--- src/rtl/idli_pkg.sv ---
// Shared types and constants for the idli SQI memory controller.
package idli_pkg;

    typedef enum logic {
        SQI_IO_MODE_IN  = 1'b0,
        SQI_IO_MODE_OUT = 1'b1
    } sqi_io_mode_t;

    typedef enum logic [2:0] {
        SQI_STATE_INIT,
        SQI_STATE_IDLE,
        SQI_STATE_CMD,
        SQI_STATE_ADDR,
        SQI_STATE_DUMMY,
        SQI_STATE_DATA,
        SQI_STATE_END
    } sqi_state_t;

    localparam logic [7:0]  SQI_CMD_READ      = 8'h03;
    localparam logic [7:0]  SQI_CMD_WRITE     = 8'h02;
    localparam logic [7:0]  SQI_CMD_EQIO      = 8'h38;
    localparam int unsigned SQI_DUMMY_NIBBLES = 2;

endpackage

--- src/rtl/idli_sqi_init_m.sv ---
// EQIO serialiser: shifts SQI_CMD_EQIO out MSB first on SIO[0] in SPI mode,
// two cycles per bit (sck low, then high). Used only with IDLI_SQI_MODE_INIT_EN.
module idli_sqi_init_m
    import idli_pkg::*;
(
    input  logic i_sqi_gck,
    input  logic i_sqi_rst_n,
    input  logic i_init_en,
    output logic o_init_sck,
    output logic o_init_sio,
    output logic o_init_done
);

    logic [3:0] cnt_q;

    always_ff @(posedge i_sqi_gck) begin
        if (!i_sqi_rst_n || !i_init_en) begin
            cnt_q <= '0;
        end else begin
            cnt_q <= cnt_q + 4'd1;
        end
    end

    assign o_init_sck  = cnt_q[0];
    assign o_init_sio  = SQI_CMD_EQIO[3'd7 - cnt_q[3:1]];
    assign o_init_done = &cnt_q;

endmodule

--- src/rtl/idli_sqi_ctrl_m.sv ---
// SQI memory controller: command, address, dummy and data nibble sequencing.
// Define IDLI_SQI_MODE_INIT_EN to send EQIO after reset before going idle.
module idli_sqi_ctrl_m
    import idli_pkg::*;
#(
    parameter int unsigned ADDR_W = 16
) (
    input  logic              i_sqi_gck,
    input  logic              i_sqi_rst_n,
    input  logic              i_sqi_req,
    input  logic              i_sqi_wr,
    input  logic [ADDR_W-1:0] i_sqi_addr,
    output logic              o_sqi_req_acp,
    output logic              o_sqi_data_stb,
    input  logic [3:0]        i_sqi_wdata,
    output logic [3:0]        o_sqi_rdata,
    input  logic              i_sqi_end,
    output logic              o_sqi_sck,
    output logic              o_sqi_cs,
    output sqi_io_mode_t      o_sqi_io_mode,
    input  logic [3:0]        i_sqi_sio,
    output logic [3:0]        o_sqi_sio
);

    localparam logic [7:0] ADDR_LAST  = 8'(ADDR_W / 4 - 1);
    localparam logic [7:0] DUMMY_LAST = 8'(SQI_DUMMY_NIBBLES - 1);

    sqi_state_t        state_q, state_d;
    logic              ph_q;
    logic [7:0]        nib_q;
    logic              wr_q;
    logic [ADDR_W-1:0] addr_q;
    logic [3:0]        wdata_q;
    logic [3:0]        rdata_q;
    logic              last_q;
    logic              rd_stb_q;
    logic              wr_stb;
    logic [7:0]        cmd_byte;
    logic              init_sck, init_sio, init_done;

`ifdef IDLI_SQI_MODE_INIT_EN
    localparam sqi_state_t RST_STATE = SQI_STATE_INIT;

    idli_sqi_init_m u_init (
        .i_sqi_gck   (i_sqi_gck),
        .i_sqi_rst_n (i_sqi_rst_n),
        .i_init_en   (state_q == SQI_STATE_INIT),
        .o_init_sck  (init_sck),
        .o_init_sio  (init_sio),
        .o_init_done (init_done)
    );
`else
    localparam sqi_state_t RST_STATE = SQI_STATE_IDLE;

    assign init_sck  = 1'b0;
    assign init_sio  = 1'b0;
    assign init_done = 1'b1;
`endif

    assign cmd_byte       = wr_q ? SQI_CMD_WRITE : SQI_CMD_READ;
    assign o_sqi_rdata    = rdata_q;
    assign o_sqi_data_stb = wr_stb | rd_stb_q;

    always_ff @(posedge i_sqi_gck) begin
        if (!i_sqi_rst_n) begin
            state_q <= RST_STATE;
        end else begin
            state_q <= state_d;
        end
    end

    always_comb begin
        state_d       = state_q;
        o_sqi_req_acp = 1'b0;
        o_sqi_cs      = 1'b1;
        o_sqi_sck     = 1'b0;
        o_sqi_io_mode = SQI_IO_MODE_IN;
        o_sqi_sio     = '0;
        wr_stb        = 1'b0;
        case (state_q)
            SQI_STATE_INIT: begin
                o_sqi_cs      = 1'b0;
                o_sqi_sck     = init_sck;
                o_sqi_io_mode = SQI_IO_MODE_OUT;
                o_sqi_sio     = {3'b000, init_sio};
                if (init_done) state_d = SQI_STATE_END;
            end
            SQI_STATE_IDLE: begin
                o_sqi_req_acp = 1'b1;
                if (i_sqi_req) state_d = SQI_STATE_CMD;
            end
            SQI_STATE_CMD: begin
                o_sqi_cs      = 1'b0;
                o_sqi_sck     = ph_q;
                o_sqi_io_mode = SQI_IO_MODE_OUT;
                o_sqi_sio     = nib_q[0] ? cmd_byte[3:0] : cmd_byte[7:4];
                if (ph_q && nib_q == 8'd1) state_d = SQI_STATE_ADDR;
            end
            SQI_STATE_ADDR: begin
                o_sqi_cs      = 1'b0;
                o_sqi_sck     = ph_q;
                o_sqi_io_mode = SQI_IO_MODE_OUT;
                o_sqi_sio     = addr_q[ADDR_W-1 -: 4];
                if (ph_q && nib_q == ADDR_LAST) begin
                    // Writes request their first nibble here so it is ready for data phase 0.
                    wr_stb  = wr_q;
                    state_d = wr_q ? SQI_STATE_DATA : SQI_STATE_DUMMY;
                end
            end
            SQI_STATE_DUMMY: begin
                o_sqi_cs  = 1'b0;
                o_sqi_sck = ph_q;
                if (ph_q && nib_q == DUMMY_LAST) state_d = SQI_STATE_DATA;
            end
            SQI_STATE_DATA: begin
                o_sqi_cs  = 1'b0;
                o_sqi_sck = ph_q;
                if (wr_q) begin
                    o_sqi_io_mode = SQI_IO_MODE_OUT;
                    o_sqi_sio     = wdata_q;
                    if (ph_q) begin
                        wr_stb = !last_q;
                        if (last_q) state_d = SQI_STATE_END;
                    end
                end else if (!ph_q && rd_stb_q && i_sqi_end) begin
                    state_d = SQI_STATE_END;
                end
            end
            SQI_STATE_END: begin
                state_d = SQI_STATE_IDLE;
            end
            default: begin
                state_d = SQI_STATE_IDLE;
            end
        endcase
    end

    always_ff @(posedge i_sqi_gck) begin
        if (!i_sqi_rst_n) begin
            ph_q     <= 1'b0;
            nib_q    <= '0;
            wr_q     <= 1'b0;
            addr_q   <= '0;
            wdata_q  <= '0;
            rdata_q  <= '0;
            last_q   <= 1'b0;
            rd_stb_q <= 1'b0;
        end else begin
            // Read nibble registered in phase 1, strobed to the core one cycle later.
            rd_stb_q <= (state_q == SQI_STATE_DATA) && !wr_q && ph_q;
            if (state_q == SQI_STATE_IDLE) begin
                ph_q   <= 1'b0;
                nib_q  <= '0;
                last_q <= 1'b0;
                if (i_sqi_req) begin
                    wr_q   <= i_sqi_wr;
                    addr_q <= i_sqi_addr;
                end
            end else begin
                ph_q <= ~ph_q;
                if (ph_q) begin
                    nib_q <= (state_d != state_q) ? '0 : nib_q + 8'd1;
                end
                if (state_q == SQI_STATE_ADDR && ph_q) begin
                    addr_q <= addr_q << 4;
                end
                if (state_q == SQI_STATE_DATA && !wr_q && ph_q) begin
                    rdata_q <= i_sqi_sio;
                end
                if (wr_stb) begin
                    wdata_q <= i_sqi_wdata;
                    if (i_sqi_end) last_q <= 1'b1;
                end
            end
        end
    end

endmodule
--- config.mk ---
export PLATFORM = asap7
export DESIGN_NAME = idli_sqi_ctrl_m
export DESIGN_NICKNAME = d
export VERILOG_FILES = /design/src/rtl/idli_pkg.sv /design/src/rtl/idli_sqi_init_m.sv /design/src/rtl/idli_sqi_ctrl_m.sv
export SDC_FILE = /design/constraint.sdc
export NUM_CORES = 1
export LEC_CHECK = 0
export BUFFER_PORTS_ARGS = -buffer_cell BUFx2_ASAP7_75t_R
export CORE_ASPECT_RATIO = 1.4
export CORE_MARGIN = 1
export CORE_UTILIZATION = 41
export CORNER = TC
export CTS_CLUSTER_DIAMETER = 8
export CTS_CLUSTER_SIZE = 40
export DETAILED_ROUTE_END_ITERATION = 10
export GPL_ROUTABILITY_DRIVEN = 0
export HOLD_SLACK_MARGIN = 2.0
export PLACE_DENSITY = 0.68
export SLEW_MARGIN = 30
export SYNTH_ARGS = -nofsm -noshare
export SYNTH_HDL_FRONTEND = slang
export SYNTH_SLANG_ARGS = --single-unit
--- constraint.sdc ---
# times in ps, capacitances in fF
create_clock -name i_sqi_gck -period 380 [get_ports i_sqi_gck]
set_input_delay 76 -clock i_sqi_gck [delete_from_list [all_inputs] [get_ports i_sqi_gck]]
set_output_delay 76 -clock i_sqi_gck [all_outputs]
set_load 0.5 [all_outputs]
==> results of run 1 <==
-- final cells by class --
class	instances	area, µm²
Fill cell	384	34.9
Tap cell	74	2.16
Multi-Input combinational cell	149	16.5
Sequential cell	39	11.4
Inverter	21	1.04
Clock buffer	8	1.44
Timing Repair Buffer	55	4.27
-- flip-flops by register name, summed over array words and instances, names as in the netlist --
register	flops
wdata_q	4
ph_q	1
o_sqi_rdata	4
addr_q	16
state_q	3
wr_q	1
nib_q	8
rd_stb_q	1
last_q	1
-- where the power goes --
group | internal, µW | switching [µW] | leakage, µW
Combinational | 119 | 142 | 0.0211
Clock | 76.4 | 43.5 | 0.00208
Sequential | 174 | 27.4 | 0.00886
Total | 370 | 213 | 0.0320
-- placed cells by master, fill, tap and decap left out, drive strengths merged --
cell type / Yosys / routed
OA21: 8 / 8
NOR2: 11 / 11
AND4: 8 / 8
OAI22: 4 / 4
AND2: 5 / 5
BUF: 15 / 63
AND5: 2 / 2
AND3: 11 / 11
AO221: 2 / 2
AO31: 1 / 1
INV: 21 / 21
AOI21: 2 / 2
XNOR2: 1 / 1
NAND3: 2 / 2
OA211: 23 / 23
OR4: 5 / 5
OAI21: 2 / 2
AO211: 1 / 1
XOR2: 2 / 2
NAND2: 27 / 27
AO21: 7 / 7
OR3: 6 / 6
OR2: 5 / 5
OA31: 1 / 1
AO32: 1 / 1
AOI211: 12 / 12
DFFHQN: 39 / 39
-- worst max-delay path by stage --
stage / slack [ps] / cells after the start / endpoint / start
global placement: 65 / 6 / nib_q[1] / state_q[2]
global route: 2 / 6 / o_sqi_data_stb / nib_q[4]
detailed placement: 61 / 6 / nib_q[1] / state_q[2]
floorplan: 74 / 6 / o_sqi_data_stb / state_q[1]
finish: 17 / 6 / o_sqi_sio[1] / state_q[2]
CTS: 0.2 / 6 / o_sqi_sio[1] / state_q[2]
-- metrics by stage --
stage               utilization  hold WS [ps]  cells  total power, µW
floorplan                     -          55.4    224              422
global placement          0.481          57.1    330              453
detailed placement        0.481          57.1    330              453
CTS                       0.502          43.7    338              570
global route              0.513          40.7    346              602
finish                    0.513          45.5    346              583
-- timing repair --
| item | CTS | global route |
|---|---|---|
| gates resized for setup | 1 | 4 |
| gates cloned | 0 | 0 |
| pin swaps | 0 | 1 |
| hold buffers | 0 | 0 |
| setup endpoints to repair | 1 | 5 |
| setup buffers | 0 | 8 |
-- cells by family after synthesis --
| logic type | Yosys count | share of synthesized area |
|---|---|---|
| and+or+nand+nor | 82 | 0.252 |
| AOI/OAI and AO/OA | 64 | 0.277 |
| DFF | 39 | 0.377 |
| buffers and inverters | 36 | 0.0782 |
| xor gates and xnor gates | 3 | 0.0164 |
-- critical path, stage by stage (launching register included) --
cell      delay, ps
DFFHQNx2         84
INVx5            17
AND3x1           34
NAND2x1          25
INVx1            20
AO221x1          31
BUFx2            19
-- routing by layer --
metal  routed length [µm]  GRT usage  up-vias  share of wire
M7                      0          0        -              0
M6                      0          0        0              0
M5                     20     0.0219        0          0.034
M4                     41     0.0263       27          0.070
M3                    311      0.144      100           0.53
M2                    214      0.130     1189           0.36
M1                      -          -      890              -
==> flow_metrics.env, run 1 <==
export IMPL_pre_cts_ws_ps=61.3
export IMPL_min_from="i_sqi_wdata[3]"
export IMPL_worst_slew_pin_slew_ps=163
export IMPL_yosysMostFrequentCell="DFFHQNx1"
export IMPL_hold_path_class="primary input to register"
export IMPL_drtIter0Drc=40
export IMPL_dr_pass1_iters=3
export IMPL_final_antenna_net_count=0
export IMPL_finClkSkew_ps=4.82
export IMPL_worst_setup_path_type="register to output port"
export IMPL_min_period_over_period=0.957
export IMPL_yosysSeqAreaShare=0.377
export IMPL_coreArea_um2=71.7
export IMPL_yosys_top_cells_count="DFFHQNx1, NAND2x1, OA211x2"
export IMPL_holdPathEnd="wdata_q[3]"
export IMPL_initial_core_util=0.421
export IMPL_p_leak_uw=0.0320
export IMPL_ys_warn_count=1
export IMPL_rr_startpoint="ph_q"
export IMPL_via_count=2206
export IMPL_synth_seq_cells=39
export IMPL_syn_cell_area_um2=30.2
export IMPL_yosysUniqueCellTypes=34
export IMPL_synth_avg_cell_area_um2=0.135
export IMPL_clock_sinks=39
export IMPL_clk_pin_slew_worst_paths_ps=40
export IMPL_dpl_instance_area_um2=34.5
export IMPL_design_die_area_um2=112
export IMPL_num_rows=37
export IMPL_cts_buffer_depth=2
export IMPL_p_per_area_nw_per_um2=15800
export IMPL_dpl_hpwl_um=450
export IMPL_finalCriticalPeriod_ps=363
export IMPL_outcome="finished clean"
export IMPL_die_h_um=12.2
export IMPL_end_kind="output port"
export IMPL_rrSetupSlack_ps=62
export IMPL_slew_violations=0
export IMPL_synthArstFlopShare=0
export IMPL_cp_max_fo=7
export IMPL_cts_root_buffer="BUFx2"
export IMPL_synthTopCellsByArea="DFFHQNx1, OA211x2, NAND2x1"
export IMPL_final_area_um2=36.8
export IMPL_slew_limit_headroom=0.491
export IMPL_grt_pass1_wl_um=963
export IMPL_nNetsFinal=300
export IMPL_synth_flop_cell="DFFHQNx1"
export IMPL_io_buffer_count=41
export IMPL_grt_overflow=0
export IMPL_pin_count=42
export IMPL_reg2reg_depth=7
export IMPL_grt_max_degree=21
export IMPL_cts_max_level=2
export IMPL_die_w_um=9.25
export IMPL_synthCells=224
export IMPL_synth_top_cell_by_area="DFFHQNx1"
export IMPL_reg2reg_to="nib_q[7]"
export IMPL_grt_pass1_vias=2137
export IMPL_grt_use_total=0.0664
export IMPL_wl_per_cell_um=1.70
export IMPL_synth_top_area_share=0.377
export IMPL_setup_ws_ps=16.5
export IMPL_drive_gt1_frac=0.445
export IMPL_hold_depth=2
export IMPL_hold_violations=0
export IMPL_cts_made_buffers=5
export IMPL_fmax_mhz=2750
export IMPL_rsz0062_at_grt="false"
export IMPL_fin_tns_setup_ps=0
export IMPL_syn_to_final_growth_pct=21.9
export IMPL_drc_errors=0
export IMPL_cts_tree="done"
export IMPL_routed_wl_um=588
export IMPL_synth_nets=253
export IMPL_critPathArrivalTime_ps=287
export IMPL_viasPerCell=6.38
export IMPL_clk_latency_ps=55
export IMPL_setup_viol=0
export IMPL_worst_setup_path_start_kind="register"
export IMPL_required_ps=304
export IMPL_diodes=0
export IMPL_ir_drop_mv=3.63
export IMPL_maxCapViolCount=0
Note: power is estimated with default switching activity, not from simulation.
==> run 2, diff against run 1 <==
Settings changed: CORE_UTILIZATION 41 to 56, PLACE_DENSITY 0.68 to 0.86, SETUP_SLACK_MARGIN set to 20.0.
==> run 2 against run 1 <==
Sequential share of layout area rose by 0.071 points. Clock skew rose by 0.51 ps. Non-clock buffer count rose by 9. Critical path depth did not move. Clock power fell by 46%. Global-route usage rose by 2.1 points. Final cell count fell by 0.87%. Routed wire length rose by 1.9%. Cell area fell by 0.36%. Register-to-register slack got worse by 3 ps. Sequential power barely moved.
==> flow_metrics.env, run 2 (synthesis gave the netlist of run 1 again) <==
export IMPL_min_period_over_period=0.935
export IMPL_most_common_layout_cells="BUFx2, DFFHQNx1, NAND2x1"
export IMPL_worst_slew_pin_slew_ps=156
export IMPL_design_die_area_um2=87.7
export IMPL_setup_viol=0
export IMPL_reg2reg_depth=8
export IMPL_initial_core_util=0.586
export IMPL_viasPerCell=6.53
export IMPL_hold_violations=0
export IMPL_nNetsFinal=309
export IMPL_syn_to_final_growth_pct=21.5
export IMPL_power_frac_comb=0.505
export IMPL_maxCapViolCount=0
export IMPL_swShare=0.404
export IMPL_wl_per_cell_um=1.75
export IMPL_rr_startpoint="ph_q"
export IMPL_via_count=2240
export IMPL_die_h_um=10.7
export IMPL_clk_latency_ps=55
export IMPL_fin_tns_setup_ps=0
export IMPL_mostFrequentLayoutCell="BUFx2"
export IMPL_coreArea_um2=51.5
export IMPL_cts_max_level=2
export IMPL_critPathArrivalTime_ps=279
export IMPL_wl_m4_um=45
export IMPL_grt_use_total=0.0871
export IMPL_ir_drop_mv=4.03
export IMPL_cts_tree="done"
export IMPL_reg_top3="addr_q (16), nib_q (8)"
export IMPL_regMostFlops="addr_q"
export IMPL_p_int_uw=317
export IMPL_min_from="i_sqi_sio[0]"
export IMPL_cp_max_fo=3
export IMPL_pwr_share_clk=0.121
export IMPL_final_antenna_net_count=0
export IMPL_routed_wl_um=599
export IMPL_io_buffer_count=41
export IMPL_holdPathEnd="o_sqi_rdata[0]"
export IMPL_slew_limit_headroom=0.513
export IMPL_slew_violations=0
export IMPL_diodes=0
export IMPL_finClkSkew_ps=5.34
export IMPL_p_per_area_nw_per_um2=14500
export IMPL_drc_errors=0
export IMPL_required_ps=304
export IMPL_cts_hold_buffers=0
export IMPL_dr_pass1_iters=4
export IMPL_p_sw_uw=215
export IMPL_grt_pass1_wl_um=971
export IMPL_p_leak_uw=0.0328
export IMPL_dpl_hpwl_um=432
export IMPL_drt_m2_wl_um=189
export IMPL_cts_root_buffer="BUFx2"
export IMPL_routed_wl_m3_um=338
export IMPL_power_frac_seq=0.374
export IMPL_rsz0062_at_grt="true"
export IMPL_worst_setup_path_type="register to output port"
export IMPL_grt_pass1_vias=2246
export IMPL_finalCriticalPeriod_ps=355
export IMPL_hold_depth=2
export IMPL_clock_sinks=39
export IMPL_rrSetupSlack_ps=59
export IMPL_largest_register_ff_count=16
export IMPL_setup_ws_ps=24.9
export IMPL_drive_gt1_frac=0.477
export IMPL_end_kind="output port"
export IMPL_fmax_mhz=2820
export IMPL_grt_max_degree=21
export IMPL_die_w_um=8.21
export IMPL_cts_made_buffers=5
export IMPL_pre_cts_ws_ps=63.2
export IMPL_pin_count=42
export IMPL_reg2reg_to="nib_q[7]"
export IMPL_clk_pin_slew_worst_paths_ps=37
export IMPL_worst_setup_path_start_kind="register"
export IMPL_hold_path_class="primary input to register"
export IMPL_grt_overflow=0
export IMPL_num_rows=31
export IMPL_drtIter0Drc=50
export IMPL_cts_buffer_depth=2
export IMPL_outcome="finished clean"
## run 2: cell types whose count changed in the layout (fill, tap and decap cells not counted), sizes merged
cell  change
BUF       +8
INV       +1
## run 2: power by group through the flow
stage / registers (µW) / clock network, µW / logic [µW]
2_1_floorplan: 199 / 0 / 223
3_3_place_gp: 210 / 0 / 238
3_5_place_dp: 210 / 0 / 239
4_1_cts: 199 / 64.6 / 255
5_1_grt: 201 / 67.9 / 281
6_report: 199 / 64.4 / 269
## run 2: worst max path at each step
stage,startpoint,to,cells past startpoint
2_1_floorplan,state_q[1],o_sqi_data_stb,6
4_1_cts,nib_q[0],o_sqi_data_stb,6
3_5_place_dp,ph_q,nib_q[7],7
6_report,nib_q[6],o_sqi_data_stb,6
5_1_grt,nib_q[6],o_sqi_data_stb,6
3_3_place_gp,state_q[2],nib_q[1],6
## run 2: worst max-delay path, cell delays in order, from the launching register on
cell	delay [ps]
DFFHQNx1	64
AND4x1	40
AND4x2	47
NAND2x2	12
AO21x1	26
NAND2x1	16
BUFx3	18
## run 2: layer usage
| metal | global-route usage | share of wire | vias to the layer above |
|---|---|---|---|
| M1 | - | - | 908 |
| M2 | 0.159 | 0.32 | 1208 |
| M3 | 0.199 | 0.56 | 97 |
| M4 | 0.0313 | 0.075 | 27 |
| M5 | 0.0327 | 0.042 | 0 |
| M6 | 0 | 0 | 0 |
| M7 | 0 | 0 | - |
## run 2: layout make-up
cell class,instances,area (µm²)
fillers,276,14.8
clock inverters,1,0.102
well taps,62,1.81
multi-input cells,149,16.7
clock buffers,7,0.554
repair buffers,64,5.03
flip-flops and latches,39,11.4
inverters,21,1.05
## run 2: metrics by stage
stage	utilization	total power, µW	hold slack [ps]	instance area [µm²]	std cells
CTS	0.690	519	46.4	35.6	334
global placement	0.660	448	57.1	34.0	316
floorplan	-	422	55.4	30.2	224
global route	0.712	550	43.8	36.7	343
detailed placement	0.660	450	57.2	34.0	316
finish	0.712	532	47.1	36.7	343
## run 2: timing repair
item / 4_1_cts / 5_1_grt
setup endpoints to repair: 5 / 5
pin swaps: 0 / 7
setup buffers: 10 / 9
resized for setup: 3 / 9
==> run 3, diff against run 2 <==
Clock period 380 ps to 340 ps, I/O delays scaled along.
==> run 3 against run 2 <==
Register-to-register slack worse by 40 ps. Sequential power increased by 13%. Largest cell class unchanged. Final cell count rose by 4.7%. The flow now finishes with violations (setup timing). Critical path depth fell by 1.
==> flow_metrics.env, run 3 (synthesis gave the netlist of run 1 again) <==
export IMPL_outcome="finished, violations left"
export IMPL_violations="setup timing"
export IMPL_p_sw_uw=263
export IMPL_register_area_um2=11.4
export IMPL_io_buffer_count=41
export IMPL_worst_slew_pin_slew_ps=96.9
export IMPL_finClkSkew_ps=5.47
export IMPL_swShare=0.386
export IMPL_stdcell_count=359
export IMPL_required_ps=272
export IMPL_grt_pass1_vias=2256
export IMPL_drive_gt1_frac=0.508
export IMPL_clock_sinks=39
export IMPL_slew_violations=0
export IMPL_worst_setup_path_type="register to output port"
export IMPL_routed_wl_um=638
export IMPL_reg_top3="addr_q (16), nib_q (8)"
export IMPL_clk_pin_slew_worst_paths_ps=41
export IMPL_worst_setup_path_start_kind="register"
export IMPL_cpPeakStageDelay_ps=85
export IMPL_critPathArrivalTime_ps=273
export IMPL_die_h_um=10.7
export IMPL_cts_hold_buffers=0
export IMPL_largest_register_ff_count=16
export IMPL_design_die_area_um2=87.7
export IMPL_grt_overflow=0
export IMPL_rr_startpoint="state_q[2]"
export IMPL_setup_viol=1
export IMPL_via_count=2346
export IMPL_most_common_layout_cells="BUFx3, BUFx2, DFFHQNx1"
export IMPL_pwr_share_clk=0.107
export IMPL_fmax_mhz=2940
export IMPL_reg2reg_to="nib_q[1]"
export IMPL_dpl_hpwl_um=426
export IMPL_clk_latency_ps=56
export IMPL_crit_buf_inv=1
export IMPL_maxCapViolCount=0
export IMPL_finalCriticalPeriod_ps=341
export IMPL_path_cells="OR3x1 -> OR3x1 -> AO21x1 -> NAND2x1 -> BUFx3"
export IMPL_diodes=0
export IMPL_cts_made_buffers=5
export IMPL_hold_path_class="primary input to register"
export IMPL_wl_per_cell_um=1.78
export IMPL_dr_pass1_iters=4
export IMPL_cp_max_fo=7
export IMPL_reg2reg_depth=7
export IMPL_path_delay_family="simple AND/OR/NAND/NOR gates"
export IMPL_power_frac_comb=0.565
export IMPL_p_per_area_nw_per_um2=17700
export IMPL_cts_root_buffer="BUFx2"
export IMPL_cp_common_cell="OR3x1"
export IMPL_num_rows=31
export IMPL_setup_ws_ps=-0.664
export IMPL_rsz0062_at_grt="true"
export IMPL_initial_core_util=0.586
export IMPL_rrSetupSlack_ps=19
export IMPL_p_leak_uw=0.0356
export IMPL_cp_slowest_cell="DFFHQNx2"
export IMPL_grt_max_degree=21
export IMPL_cts_buffer_depth=2
export IMPL_regMostFlops="addr_q"
export IMPL_holdPathEnd="o_sqi_rdata[2]"
export IMPL_place_inst=317
export IMPL_end_kind="output port"
export IMPL_grt_pass1_wl_um=1030
export IMPL_die_w_um=8.21
export IMPL_nNetsFinal=325
export IMPL_final_antenna_net_count=0
export IMPL_slew_limit_headroom=0.697
export IMPL_min_period_over_period=1.00
export IMPL_fin_tns_setup_ps=-0.664
export IMPL_viasPerCell=6.53
export IMPL_ir_drop_mv=5.05
export IMPL_drtIter0Drc=44
export IMPL_syn_to_final_growth_pct=27.6
export IMPL_cts_max_level=2
export IMPL_cts_tree="done"
export IMPL_drc_errors=0
export IMPL_min_from="i_sqi_sio[2]"
export IMPL_hold_violations=0
export IMPL_num_fill_cells=248
export IMPL_multi_input_area_um2=16.7
export IMPL_pin_count=42
export IMPL_coreArea_um2=51.5
export IMPL_p_int_uw=419
export IMPL_grt_use_total=0.0921
export IMPL_hold_depth=2
export IMPL_mostFrequentLayoutCell="BUFx3"
export IMPL_power_frac_seq=0.329
-- run 3: cell count changes in the layout (fill, tap and decap cells not counted), moves of 2 or more --
| cell | previous run | this run |
|---|---|---|
| INVx3 | 1 | 3 |
| BUFx3 | 22 | 42 |
| BUFx6f | 0 | 3 |
| BUFx2 | 47 | 38 |
-- run 3: what timing repair did --
action | in CTS | in global routing
setup buffers | 18 | 15
pin swaps | 10 | 6
setup endpoints to repair | 8 | 14
gates cloned | 1 | 0
gates resized for setup | 18 | 6
-- run 3: layout make-up --
class	instances	share of cell area
Multi-Input combinational cell	149	0.433
Sequential cell	39	0.296
Timing Repair Buffer	80	0.179
Tap cell	62	0.0469
Inverter	21	0.0280
Clock buffer	6	0.0125
Clock inverter	2	0.00492
-- run 3: power groups by stage --
| stage | Combinational (µW) | Sequential (µW) | Clock (µW) |
|---|---|---|---|
| after CTS | 314 | 224 | 72.4 |
| after detailed placement | 269 | 235 | 0 |
| after floorplan | 249 | 223 | 0 |
| after global routing | 399 | 226 | 75.8 |
| final | 386 | 224 | 72.9 |
| after global placement | 267 | 235 | 0 |
-- run 3: metrics by stage --
stage / area, µm² / setup slack, ps / total power, µW / utilization / hold WS [ps]
after global placement: 34.2 / 31.3 / 502 / 0.663 / 57.0
after floorplan: 30.2 / 42.3 / 472 / - / 55.4
final: 38.5 / -0.664 / 683 / 0.748 / 36.1
after detailed placement: 34.2 / 27.9 / 504 / 0.663 / 57.2
after global routing: 38.5 / -7.32 / 702 / 0.748 / 34.0
after CTS: 37.0 / 2.45 / 610 / 0.719 / 36.2
-- run 3: how the worst max path moves through the flow --
stage | from | end | slack (ps) | cells past startpoint
floorplan | state_q[1] | o_sqi_data_stb | 42 | 6
global placement | state_q[2] | nib_q[1] | 31 | 6
detailed placement | state_q[2] | nib_q[1] | 28 | 6
CTS | state_q[2] | o_sqi_data_stb | 2 | 5
global route | state_q[2] | o_sqi_data_stb | -7 | 5
finish | state_q[2] | o_sqi_data_stb | -0.7 | 5
-- run 3: per-layer routing --
layer | track usage | routed length (µm) | up-vias
M4 | 0.0284 | 47 | 32
M6 | 0 | 0 | 0
M2 | 0.182 | 211 | 1255
M5 | 0.0287 | 20 | 0
M7 | 0 | 0 | -
M1 | - | - | 941
M3 | 0.206 | 358 | 118
-- run 3: worst register-to-register path, stage delays in order (launching register included) --
cell and delay (ps):
DFFHQNx2 85, BUFx3 33, XNOR2x1 26, OR4x1 43
OAI22x1 23, OR4x1 31, AND5x1 46, OA31x2 28
